==> src/rtl/font_glyph_serializer.sv <==
// Reads a 16x16 glyph from the font ROM one row at a time and streams its pixels with a valid/ready handshake.
// Optional FONT_SCALE2_EN: 2x pixel/row replication, 32x32 output.
module font_glyph_serializer #(
  parameter int unsigned GLYPH_ROWS = 16,
  parameter int unsigned GLYPH_COLS = 16,
  parameter bit          MSB_FIRST  = 1'b1
) (
  input  logic                  Clock,
  input  logic                  Reset,
  input  logic                  Start,
  input  logic [3:0]            Digit,
  output logic                  Busy,
  output logic [7:0]            RomAddress,
  input  logic [GLYPH_COLS-1:0] RomData,
  output logic                  PixelOut,
  output logic                  PixelValid,
  input  logic                  PixelReady,
  output logic [4:0]            PixelX,
  output logic [4:0]            PixelY,
  output logic                  Done
);

`ifdef FONT_SCALE2_EN
  localparam int unsigned SCALE_SH = 1;
`else
  localparam int unsigned SCALE_SH = 0;
`endif
  localparam int unsigned OUT_COLS = GLYPH_COLS << SCALE_SH;
  localparam int unsigned OUT_ROWS = GLYPH_ROWS << SCALE_SH;
  localparam logic [4:0]  LAST_COL = 5'(OUT_COLS - 1);
  localparam logic [4:0]  LAST_ROW = 5'(OUT_ROWS - 1);

  typedef enum logic [1:0] {IDLE, FETCH, SHIFT, DONE} state_t;

  state_t                state, state_nxt;
  logic [3:0]            digit_reg;
  logic [4:0]            row, col;
  logic [4:0]            row_nxt;
  logic [3:0]            rom_row_nxt;
  logic [GLYPH_COLS-1:0] shreg;
  logic [7:0]            rom_addr;
  logic                  last_col, last_row, src_advance;

  assign last_col    = (col == LAST_COL);
  assign last_row    = (row == LAST_ROW);
  assign row_nxt     = row + 5'd1;
  assign rom_row_nxt = 4'(row_nxt >> SCALE_SH);
  // With scaling each source bit is shown on two columns; only move on after the odd one.
  assign src_advance = (SCALE_SH == 0) || col[0];

  always_ff @(posedge Clock) begin
    if (Reset) state <= IDLE;
    else       state <= state_nxt;
  end

  always_comb begin
    state_nxt  = state;
    Busy       = 1'b1;
    Done       = 1'b0;
    PixelValid = 1'b0;
    case (state)
      IDLE: begin
        Busy = 1'b0;
        if (Start) state_nxt = FETCH;
      end
      FETCH: state_nxt = SHIFT;
      SHIFT: begin
        PixelValid = 1'b1;
        if (PixelReady && last_col) state_nxt = last_row ? DONE : FETCH;
      end
      DONE: begin
        Done      = 1'b1;
        state_nxt = IDLE;
      end
      default: state_nxt = IDLE;
    endcase
  end

  always_ff @(posedge Clock) begin
    if (Reset) begin
      digit_reg <= '0;
      row       <= '0;
      col       <= '0;
      shreg     <= '0;
      rom_addr  <= '0;
    end else begin
      case (state)
        IDLE: if (Start) begin
          digit_reg <= Digit;
          row       <= '0;
          rom_addr  <= {Digit, 4'd0};
        end
        FETCH: begin
          shreg <= RomData;
          col   <= '0;
        end
        SHIFT: if (PixelReady) begin
          col <= last_col ? '0 : col + 5'd1;
          if (last_col) begin
            if (!last_row) begin
              row      <= row_nxt;
              rom_addr <= {digit_reg, rom_row_nxt};
            end
          end else if (src_advance) begin
            shreg <= MSB_FIRST ? {shreg[GLYPH_COLS-2:0], 1'b0}
                               : {1'b0, shreg[GLYPH_COLS-1:1]};
          end
        end
        default: ;
      endcase
    end
  end

  assign RomAddress = rom_addr;
  assign PixelX     = col;
  assign PixelY     = row;
  assign PixelOut   = PixelValid & (MSB_FIRST ? shreg[GLYPH_COLS-1] : shreg[0]);

endmodule
==> config.mk <==
export PLATFORM = asap7
export DESIGN_NAME = font_glyph_serializer
export DESIGN_NICKNAME = d
export VERILOG_FILES = /design/src/rtl/font_glyph_serializer.sv
export SDC_FILE = /design/constraint.sdc
export NUM_CORES = 1
export LEC_CHECK = 0
export ABC_AREA = 1
export CAP_MARGIN = 20
export CORE_MARGIN = 3
export CORE_UTILIZATION = 65
export CORNER = TC
export DETAILED_ROUTE_END_ITERATION = 7
export DONT_BUFFER_PORTS = 1
export PLACE_DENSITY_LB_ADDON = 0.25
export SETUP_SLACK_MARGIN = 50.0
export SYNTH_ARGS = -nofsm -noshare
export SYNTH_HDL_FRONTEND = slang
export SYNTH_SLANG_ARGS = --single-unit
==> constraint.sdc <==
# times in ps, capacitances in fF
create_clock -name Clock -period 690 [get_ports Clock]
set_clock_uncertainty 10 [all_clocks]
set_input_delay 103.5 -clock Clock [delete_from_list [all_inputs] [get_ports Clock]]
set_output_delay 103.5 -clock Clock [all_outputs]
set_load 5 [all_outputs]
==> asap7_excerpts/config.mk <==
# From asap7/config.mk (excerpt)
# A value set with ?= is a default, which the design's own settings replace.
export DONT_USE_CELLS          = *x1p*_ASAP7* *xp*_ASAP7*
export DONT_USE_CELLS          += SDF* ICG*
export IO_PLACER_H             ?= M4
export IO_PLACER_V             ?= M5
export PLACE_DENSITY ?= 0.60
export MIN_ROUTING_LAYER       ?= M2
export MIN_CLK_ROUTING_LAYER   ?= M4
export MAX_ROUTING_LAYER       ?= M7
==> asap7_excerpts/tech.lef <==
# From asap7/lef/asap7_tech_1x_201209.lef (excerpt)
LAYER M1
  TYPE ROUTING ;
  DIRECTION VERTICAL ;
  PITCH 0.036 ;
  WIDTH 0.018 ;
END M1
LAYER M2
  TYPE ROUTING ;
  DIRECTION HORIZONTAL ;
  WIDTH 0.018 ;
  PITCH 0.045 0.036 ;
END M2
LAYER M3
  TYPE ROUTING ;
  DIRECTION VERTICAL ;
  PITCH 0.036 ;
  WIDTH 0.018 ;
END M3
LAYER M4
  TYPE ROUTING ;
  DIRECTION HORIZONTAL ;
  PITCH 0.048 ;
  WIDTH 0.024 ;
END M4
LAYER M5
  TYPE ROUTING ;
  DIRECTION VERTICAL ;
  PITCH 0.048 ;
  WIDTH 0.024 ;
END M5
LAYER M6
  TYPE ROUTING ;
  DIRECTION HORIZONTAL ;
  PITCH 0.064 ;
  WIDTH 0.032 ;
END M6
LAYER M7
  TYPE ROUTING ;
  DIRECTION VERTICAL ;
  PITCH 0.064 ;
  WIDTH 0.032 ;
  TYPE ROUTING ;
  DIRECTION VERTICAL ;
END M7
# From asap7/lef/asap7sc7p5t_28_R_1x_220121a.lef (excerpt)
SITE asap7sc7p5t
  CLASS CORE ;
  SIZE 0.054 BY 0.270 ;
END asap7sc7p5t
==> asap7_excerpts/setRC.tcl <==
# From asap7/setRC.tcl (excerpt)
# Resistance in kohm and capacitance in fF, per um of wire. Final timing uses extracted values instead.
set_layer_rc -layer M2 -resistance 4.62311E-02 -capacitance 1.84542E-01
set_layer_rc -layer M3 -resistance 3.63251E-02 -capacitance 1.53955E-01
set_layer_rc -layer M4 -resistance 2.03083E-02 -capacitance 1.89434E-01
set_layer_rc -layer M5 -resistance 1.93005E-02 -capacitance 1.71593E-01
set_layer_rc -layer M6 -resistance 1.18619E-02 -capacitance 1.76146E-01
set_layer_rc -layer M7 -resistance 1.25311E-02 -capacitance 1.47030E-01
set_wire_rc -signal -resistance 3.23151E-02 -capacitance 1.73323E-01
set_wire_rc -clock -resistance 5.13971E-02 -capacitance 1.44549E-01
==> asap7_excerpts/cells.lib <==
/* An excerpt, not the whole library; the values are those that the flow read. It holds, for a
   selection of cell families, the type with the most total area after synthesis. Some cells of the
   worst setup path after layout are included. Delay tables are given for some arcs of that path.
   All files have the units and conditions of the first. Everything else is left out. */
/* asap7/lib/NLDM/asap7sc7p5t_AO_RVT_TT_nldm_211120.lib.gz */
library (asap7sc7p5t_AO_RVT_TT_nldm_211120) {
  delay_model : table_lookup;
  capacitive_load_unit (1,ff);
  leakage_power_unit : "1pW";
  time_unit : "1ps";
  voltage_unit : "1V";
  nom_temperature : 25;
  nom_voltage : 0.7;
  operating_conditions (PVT_0P7V_25C) {
    process : 1;
    temperature : 25;
    voltage : 0.7;
  }
  lu_table_template (delay_template_7x7_x1) {
    variable_1 : input_net_transition;
    variable_2 : total_output_net_capacitance;
  }
  cell (AOI21x1_ASAP7_75t_R) {
    area : 0.11664;
    leakage_power () {
      value : 126.959;
    }
    pin (Y) {
      direction : output;
      function : "(!A1 * !B) + (!A2 * !B)";
      timing () {
        related_pin : "A2";
        timing_sense : negative_unate;
        timing_type : combinational;
        cell_rise (delay_template_7x7_x1) {
          index_1 ("5, 10, 20, 40, 80, 160, 320");
          index_2 ("0.36, 0.72, 1.44, 2.88, 5.76, 11.52, 23.04");
          values ( \
            "8.81627, 10.2534, 13.0825, 18.6841, 29.846, 52.1161, 96.6249", \
            "10.205, 11.6247, 14.4887, 20.0967, 31.2791, 53.5571, 98.0454", \
            "12.4691, 14.1163, 17.1697, 22.8172, 33.9947, 56.2696, 100.784", \
            "15.6743, 17.6764, 21.3561, 27.8388, 39.3208, 61.6117, 106.311", \
            "20.0445, 22.7222, 27.3163, 35.4464, 48.9634, 72.4076, 117.14", \
            "26.1347, 29.6034, 35.6474, 46.218, 63.007, 91.2883, 138.723", \
            "35.3782, 39.8761, 47.9934, 61.3944, 83.2175, 118.549, 175.997" \
          );
        }
      }
    }
    pin (A1) {
      direction : input;
      capacitance : 1.11252;
    }
    pin (A2) {
      direction : input;
      capacitance : 0.963289;
    }
    pin (B) {
      direction : input;
      capacitance : 1.13437;
    }
  }
}
/* asap7/lib/NLDM/asap7sc7p5t_OA_RVT_TT_nldm_211120.lib.gz */
library (asap7sc7p5t_OA_RVT_TT_nldm_211120) {
  cell (OAI21x1_ASAP7_75t_R) {
    area : 0.11664;
    leakage_power () {
      value : 140.085;
    }
    pin (Y) {
      direction : output;
      function : "(!A1 * !A2) + (!B)";
    }
    pin (A1) {
      direction : input;
      capacitance : 1.1124;
    }
    pin (A2) {
      direction : input;
      capacitance : 0.952497;
    }
    pin (B) {
      direction : input;
      capacitance : 1.25069;
    }
  }
}
/* asap7/lib/NLDM/asap7sc7p5t_SEQ_RVT_TT_nldm_220123.lib */
library (asap7sc7p5t_SEQ_RVT_TT_nldm_220123) {
  cell (DFFHQNx1_ASAP7_75t_R) {
    area : 0.2916;
    leakage_power () {
      value : 229.737;
    }
    pin (QN) {
      direction : output;
      function : "IQN";
    }
    pin (CLK) {
      direction : input;
      capacitance : 0.474736;
    }
    pin (D) {
      direction : input;
      capacitance : 0.558822;
    }
    ff (IQN,IQNN) {
      clocked_on : "CLK";
      next_state : "!D";
    }
  }
}
/* asap7/lib/NLDM/asap7sc7p5t_SIMPLE_RVT_TT_nldm_211120.lib.gz */
library (asap7sc7p5t_SIMPLE_RVT_TT_nldm_211120) {
  lu_table_template (delay_template_7x7_x1) {
    variable_1 : input_net_transition;
    variable_2 : total_output_net_capacitance;
  }
  cell (NAND2x1_ASAP7_75t_R) {
    area : 0.08748;
    leakage_power () {
      value : 91.2355;
    }
    pin (Y) {
      direction : output;
      function : "(!A) + (!B)";
    }
    pin (A) {
      direction : input;
      capacitance : 0.990183;
    }
    pin (B) {
      direction : input;
      capacitance : 0.990331;
    }
  }
  cell (NAND2x2_ASAP7_75t_R) {
    area : 0.1458;
    pin (Y) {
      direction : output;
      function : "(!A) + (!B)";
      timing () {
        related_pin : "A";
        timing_sense : negative_unate;
        timing_type : combinational;
        cell_rise (delay_template_7x7_x1) {
          index_1 ("5, 10, 20, 40, 80, 160, 320");
          index_2 ("1.44, 2.88, 5.76, 11.52, 23.04, 46.08, 92.16");
          values ( \
            "10.308, 13.3441, 19.0595, 30.568, 53.4593, 99.1586, 190.513", \
            "12.0015, 14.9962, 20.89, 32.3737, 55.2773, 100.898, 192.259", \
            "15.6461, 18.69, 24.5359, 36.0475, 58.9927, 104.532, 195.885", \
            "21.1904, 25.2834, 32.0861, 43.7188, 66.3631, 112.205, 203.298", \
            "28.903, 34.6813, 43.8463, 58.3173, 81.7271, 126.992, 217.873", \
            "40.2223, 47.9293, 60.3941, 80.5302, 110.895, 157.637, 248.58", \
            "56.9282, 67.1518, 84.3181, 111.403, 153.341, 214.891, 310.729" \
          );
        }
      }
    }
    pin (A) {
      direction : input;
      capacitance : 1.92205;
    }
    pin (B) {
      direction : input;
      capacitance : 2.03952;
    }
  }
  cell (NOR2x1_ASAP7_75t_R) {
    area : 0.08748;
    leakage_power () {
      value : 82.0628;
    }
    pin (Y) {
      direction : output;
      function : "(!A * !B)";
    }
    pin (A) {
      direction : input;
      capacitance : 1.00136;
    }
    pin (B) {
      direction : input;
      capacitance : 1.01718;
    }
  }
  cell (NOR2x2_ASAP7_75t_R) {
    area : 0.1458;
    pin (Y) {
      direction : output;
      function : "(!A * !B)";
      timing () {
        related_pin : "B";
        timing_sense : negative_unate;
        timing_type : combinational;
        cell_fall (delay_template_7x7_x1) {
          index_1 ("5, 10, 20, 40, 80, 160, 320");
          index_2 ("1.44, 2.88, 5.76, 11.52, 23.04, 46.08, 92.16");
          values ( \
            "7.57852, 10.0167, 14.8267, 24.2517, 43.0262, 80.4816, 155.398", \
            "9.17407, 11.6296, 16.5004, 25.9813, 44.7766, 82.1907, 157.094", \
            "11.8038, 14.945, 20.0166, 29.4381, 48.2054, 85.619, 160.568", \
            "15.4181, 19.7415, 26.3428, 36.6075, 55.2911, 92.6431, 167.442", \
            "20.3562, 26.1443, 35.2838, 48.8873, 69.9344, 107.437, 181.927", \
            "27.1927, 35.0518, 47.4939, 66.1956, 94.2054, 136.107, 210.979", \
            "36.7279, 47.3142, 63.9741, 89.743, 127.333, 184.934, 269.099" \
          );
        }
      }
    }
    pin (A) {
      direction : input;
      capacitance : 1.93079;
    }
    pin (B) {
      direction : input;
      capacitance : 2.05083;
    }
  }
}
[Word level (Yosys, flattened, before mapping)]
Index checks and enable logic that the tools add are counted.
Word-level totals
  input bits: 24
  word-level logic and storage cells: 52
  register bits after elaboration: 40
  output and inout bits: 22
Cells by class
  bitwise logic cells: 1
  multiplexer cells: 23
  $add $sub $neg: 2
  reduce and logical (&&, ||, !) cells: 9
  equality and inequality tests: 11
Operators with widths (count)
  16-bit 2-to-1 mux: 2
  8-bit 2-to-1 mux: 4
  16-bit case mux with 2 select lines: 1
  5-bit 2-to-1 mux: 6
  5-bit case mux with 2 select lines: 2
  8-bit case mux with 2 select lines: 1
  2-bit != test, second input constant: 6
  5-bit by 1-bit adder with 5-bit output, second input constant: 2
  5-bit by 4-bit == test with 1-bit output, second input constant: 2
  2-bit case mux with 4 select lines: 1
  2-bit 2-to-1 mux: 3
  2-bit AND reduction: 3
  5-bit AND reduction: 1
  2-bit == test, second input constant: 2
  2-bit nonzero test: 2
  1-bit 2-to-1 mux: 3
  3-bit AND reduction: 1
  2-bit by 1-bit == test with 1-bit output, second input constant: 1
  2-bit zero test: 1
  1-bit AND: 1
  1-bit logical AND: 1

[Depth between registers and ports, before layout]
  depth after elaboration: 5
  depth in mapped cells: 9
  gate-level depth less buffers: 8

[Worst setup path after synthesis]
Ideal clock, no wire load.
  path kind: flip-flop to flip-flop
  start point: register state[1]
  end point: register row[0] (netlist: PixelY[0])
  buffers on the path: 1
  path slack: 395.2 ps
  cell stages (with the launch flop): 10
  library setup time: 21.5 ps
  data arrival time: 263.4 ps
  required time: 658.5 ps
  period minus slack after synthesis: 294.8 ps
  path through: DFFHQNx1 > INVx2 > NAND2x2 > INVx4 > NAND2x1 > OAI21x1 > BUFx2 > NOR2x2 > NAND2x1 > AOI21x1
On the way
  cells in the longest elaborated chain, start to end: 3
  elaborated cells on any way between the ends: 9
  those cells by class: eq/ne (5); mux (1); reduce/logical (3)
Ends and longest elaborated chain
  start: declaration: RTL line 35  | state_t state, state_nxt;
  start signal: assignment: RTL line 53  | else state <= state_nxt;
  2-bit == test or 2-bit zero test (tied branches): RTL line 87  | case (state)
  2-bit != test (no line) or 2-bit nonzero test (tied branches)
  5-bit AND reduction (no line)
  end signal: assignment: RTL line 101  | row <= row_nxt;
  end: declaration: RTL line 37  | logic [4:0] row, col;
Several ways; a longest one is shown, not always the timed one.
A chain may end at the register's enable or synchronous reset.

[Final worst setup path]
  start point: register state[0]
  end point: register row[3] (netlist: PixelY[3])
Same word-level chain as after synthesis.

[Use of the excerpt's cells after synthesis]
Instances and area
  DFFHQNx1: count 36, total area 10.498 µm²
  AOI21x1: count 28, total area 3.266 µm²
  OAI21x1: count 28, total area 3.266 µm²
  NAND2x1: count 37, total area 3.237 µm²
  NOR2x1: count 33, total area 2.887 µm²
  NOR2x2: count 3, total area 0.437 µm²
  NAND2x2: count 2, total area 0.292 µm²
  other types (15): count 95, total area 7.348 µm²
  total: count 262, total area 31.230 µm²

[Cell delays on the worst setup path of the routed design]
Loads are pin plus wire capacitance. Wire resistance can move a delay away from a plain table lookup.
Launch
  path kind: flip-flop to flip-flop
  clock arrival at the launching flip-flop: 52.2 ps
Arcs
  DFFHQNx1: arc CLK -> QN, edges rise -> fall, input wire delay 0.0 ps, input transition 34.9 ps, fanout 7, load capacitance 7.85 fF, arc delay 87.5 ps, output arrival 139.7 ps
  NAND2x2: arc A -> Y, edges fall -> rise, input wire delay 1.2 ps, input transition 69.8 ps, fanout 43, load capacitance 42.58 fF, arc delay 110.8 ps, output arrival 251.7 ps
  NOR2x2: arc B -> Y, edges rise -> fall, input wire delay 3.2 ps, input transition 212.1 ps, fanout 19, load capacitance 23.57 fF, arc delay 103.2 ps, output arrival 358.1 ps
  NOR2x1: arc B -> Y, edges fall -> rise, input wire delay 3.2 ps, input transition 130.7 ps, fanout 2, load capacitance 3.01 fF, arc delay 44.0 ps, output arrival 405.3 ps
  NAND2x2: arc A -> Y, edges rise -> fall, input wire delay 0.5 ps, input transition 56.9 ps, fanout 10, load capacitance 12.34 fF, arc delay 33.3 ps, output arrival 439.1 ps
  NOR2x2: arc B -> Y, edges fall -> rise, input wire delay 3.5 ps, input transition 51.2 ps, fanout 9, load capacitance 10.13 fF, arc delay 39.7 ps, output arrival 482.3 ps
  NAND2x1: arc B -> Y, edges rise -> fall, input wire delay 1.0 ps, input transition 64.3 ps, fanout 1, load capacitance 1.13 fF, arc delay 17.5 ps, output arrival 500.8 ps
  AOI21x1: arc A2 -> Y, edges fall -> rise, input wire delay 0.1 ps, input transition 21.3 ps, fanout 1, load capacitance 0.82 fF, arc delay 14.8 ps, output arrival 515.7 ps
At the end point
  data arrival time: 515.7 ps
  required time: 719.2 ps
  path slack: 203.5 ps

==> results.md <==
STA:
- The max-slew violation count was 0.
- In this run the tightest slew margin relative to its limit is 33.1%.
- The worst hold-check slack is 30.1 ps.
- For the pin with the worst max-slew slack, the measured transition is 214 ps.
- The maximum frequency from static timing analysis is 2.06 GHz.
- Setup violations remaining at the end of the flow were counted as 0.
- The sum of negative setup slack is 0 ps.
- For the finished layout, the period the worst path requires is slightly below 500 ps.
- The final cycle utilization of the critical path is 70.5%.
- Setup repair after global routing left no endpoint under its margin.
- The final hold violation count is 0.
- The post-layout worst setup margin is approximately 200 ps.

Synth:
- The mean area per synthesized cell is 0.119 sq um.
- The top-area cell type share of the netlist area is between 30% and 40%.
- Yosys instantiated no cell more often than NAND2x1_ASAP7_75t_R.
- The commonest cells after synthesis are 37 x NAND2x1_ASAP7_75t_R, 36 x DFFHQNx1_ASAP7_75t_R, 33 x INVx1_ASAP7_75t_R, 33 x NOR2x1_ASAP7_75t_R.
- The synthesized design contains 36 register bits.
- The post-synthesis sequential area ratio is 33.6%.
- The post-synthesis simple-gate area fraction is 26.1%.
- In the post-synthesis netlist, the biggest area contributors are DFFHQNx1_ASAP7_75t_R 34%, AOI21x1_ASAP7_75t_R 10%, OAI21x1_ASAP7_75t_R 10%, NAND2x1_ASAP7_75t_R 10%, NOR2x1_ASAP7_75t_R 9.2%.
- The post-synthesis cell count is ~260.
- The net count after synthesis is 286.
- The netlist uses 22 different library cells.
- In the synthesized netlist the dominant register cell turns out to be DFFHQNx1_ASAP7_75t_R.
- The cell area that synthesis handed to floorplanning was 31.2 sq um.
- Summing the areas of all compound-gate instances in the mapped netlist gives 31.1% of the synthesized area.
- After Yosys synthesis, full adders, half adders and majority gates account for 0% of the synthesized area.
- DFFHQNx1_ASAP7_75t_R takes more of the synthesized area than any other cell.
- For this run, asynchronously set or reset flops after synthesis account for 0%.
- The yosys synthesis warning count is 1.
- After synthesis, the largest family of logic cells by area is compound AO/OA/AOI/OAI gates.
- After Yosys synthesis, XOR and XNOR cells account for 0% of the synthesized area.

Global routing:
- The via count of the first global-routing pass came to 1848.
- The first global-routing pass estimated a little over 900 um of wire.
- The total global routing overflow is 0.
- The largest net degree at the start of global routing is 44.
- The overall track demand over capacity in global routing is 4.25%.

Detailed routing:
- Dividing the detail-routed wire length by the instance count gives 1.93 um.
- After detailed routing, the total wire length is 586 um.
- After detailed routing, the number of vias per cell comes to 6.60.
- The antenna violation net count after detailed routing is 0.
- In the detailed route, the total length drawn on M4 is 83 um.
- For this run, design rule violations remaining after detail routing come to 0.
- Detailed routing placed a total of 243 um of wire on M3.
- The number of detailed-route iterations in the first pass is 4.
- Across all layers, the routed design uses between 1500 and 2000 vias.
- The first routing iteration left 75 violations.
- In the final routing, the length of wire on M2 measures around 220 um.

Placed design:
- Input and output buffers added on the ports amount to 0.
- The global placer's final weighted congestion is 0.511.
- The half-perimeter wire length after detailed placement is 452 um.
- After detailed placement, the design holds a cell count of 295.
- At the placement stage, the worst setup path has a slack of 211 ps.

Flow run:
- The count of max-cap constraint violations is 0.

Clocking:
- The tree is rooted in a BUFx2_ASAP7_75t_R.
- The number of buffers inserted for hold repair after clock tree synthesis is 0.
- The longest clock path from root to sink contains 2 buffers.
- TritonCTS created 5 clock buffers.
- The number of H-tree branching levels is 2.
- TritonCTS built the clock tree.
- Gates resized during post-CTS repair numbered 0.
- Once the clock tree was built, the setup fixing pass inserted 0 buffers.
- The number of sinks driven by the clock tree is 36.
- Clock latency on the worst-skew pair, taken at its later pin, is approximately 53 ps.
- The clock transition at the registers of the reported paths is approximately 35 ps.

Finish:
- The total number of nets in the final design is 278.
- The number of antenna diodes in the final layout is 0.
- More flip-flops sit in one register than any other, and that register is shreg.
- The share of cells above drive strength 1 is between 10% and 20%.
- The relative area change from synthesis to final layout is 3.69%.
- The number of flip-flops in the largest register is 16.
- For this run, the number of standard cells in the final layout without fillers is 303.

Worst setup path:
- The start of the worst register-to-register path is state[0].
- The timing startpoint of the critical path is state[0].
- The maximum fanout along the worst path is 43.
- The worst endpoint data arrival time is between 500 and 600 ps.
- STA classifies the critical path endpoint as a flop.
- The worst setup path is of the flop to flop kind.
- For the worst setup path, the data required time is 719 ps.
- The worst setup path is launched from a flop.

Power:
- The largest voltage drop on the vdd net is 0.00174 V.
- Summed over all cells, the static leakage comes to about 25 nW.
- Dividing total power by cell area gives a power density of between 7000 and 8000 nW/um^2.

Min path:
- The class of the tightest hold or removal check is primary input to flop.
- The launch point of the worst hold path is Reset.

Floorplanning:
- 46 I/O pins were placed.
- The die is 12.9 um wide.
- The total number of placement rows is 24.
- Measured along the y axis, the die boundary spans about 13 um.
- The floorplan step defined a die boundary enclosing 167 sq um.
- In this run the standard cell core region covers 44.4 sq um.
- Once the floorplan was initialized, standard cells occupied 70.3% of the core.

Status:
- The run finished with clean final reports.
[cells in the final DEF (no fill, tap or decap), types with 2 or more instances in the layout]
master                netlist  final
AND3x1_ASAP7_75t_R          4      4
INVx1_ASAP7_75t_R          33     33
AO21x1_ASAP7_75t_R         21     21
NOR2x2_ASAP7_75t_R          3      3
OA21x2_ASAP7_75t_R          7      7
NOR2x1_ASAP7_75t_R         33     33
AND4x1_ASAP7_75t_R          2      2
AOI21x1_ASAP7_75t_R        28     28
DFFHQNx1_ASAP7_75t_R       36     36
NAND2x1_ASAP7_75t_R        37     37
OAI21x1_ASAP7_75t_R        28     28
NAND2x2_ASAP7_75t_R         2      2
OA211x2_ASAP7_75t_R         4      4
BUFx2_ASAP7_75t_R          14      5
BUFx10_ASAP7_75t_R          0      2
NAND3x1_ASAP7_75t_R         3      3
[stage by stage]
step | power, mW | util [%] | cell area (sq um)
after floorplan | 0.194 | - | 31.2
final | 0.238 | 72.9 | 32.4
after detailed placement | 0.198 | 70.9 | 31.5
after global placement | 0.195 | 70.5 | 31.3
after global routing | 0.246 | 72.9 | 32.4
after CTS | 0.239 | 72.9 | 32.4
[worst max-delay path: stages (launching register included)]
cell                  delay, ps
DFFHQNx1_ASAP7_75t_R         88
NAND2x2_ASAP7_75t_R         111
NOR2x2_ASAP7_75t_R          103
NOR2x1_ASAP7_75t_R           44
NAND2x2_ASAP7_75t_R          33
NOR2x2_ASAP7_75t_R           40
NAND2x1_ASAP7_75t_R          17
AOI21x1_ASAP7_75t_R          15
[final cells by class]
class / count / area [sq um]
multi-input combinational: 175 / 17.9
fill: 277 / 12.1
sequential: 36 / 10.5
timing repair buffer: 1 / 0.146
tap: 48 / 1.40
inverter: 35 / 1.59
clock buffer: 8 / 0.889
[cells by family after synthesis]
| family | count (synthesis) |
|---|---|
| flops | 36 |
| buf+inv | 51 |
| simple gates | 86 |
| compound gates | 89 |
[per-layer routing]
metal	vias to the layer above	part of all wire [%]	track usage (%)
M1	824	-	-
M2	1045	38	8.55
M3	99	41	7.12
M4	31	14	3.49
M5	0	6.8	1.90
M6	0	0	0
M7	-	0	0
[power by group]
part / switching (mW) / total (mW) / internal [mW] / leakage, nW
registers: 0.00934 / 0.0915 / 0.0821 / 8.00
logic: 0.0738 / 0.103 / 0.0290 / 15.9
clock network: 0.0214 / 0.0435 / 0.0221 / 1.09
total: 0.105 / 0.238 / 0.133 / 25.0
[worst paths after layout]
check / cells past startpoint / end / slack (ps)
hold / removal: 1 / shreg[0] / 30
setup reg to reg: 7 / PixelY[3] / 203
hold reg to reg: 3 / shreg[8] / 56
setup / recovery: 7 / PixelY[3] / 203
Note: power is estimated with default switching activity, not from simulation.
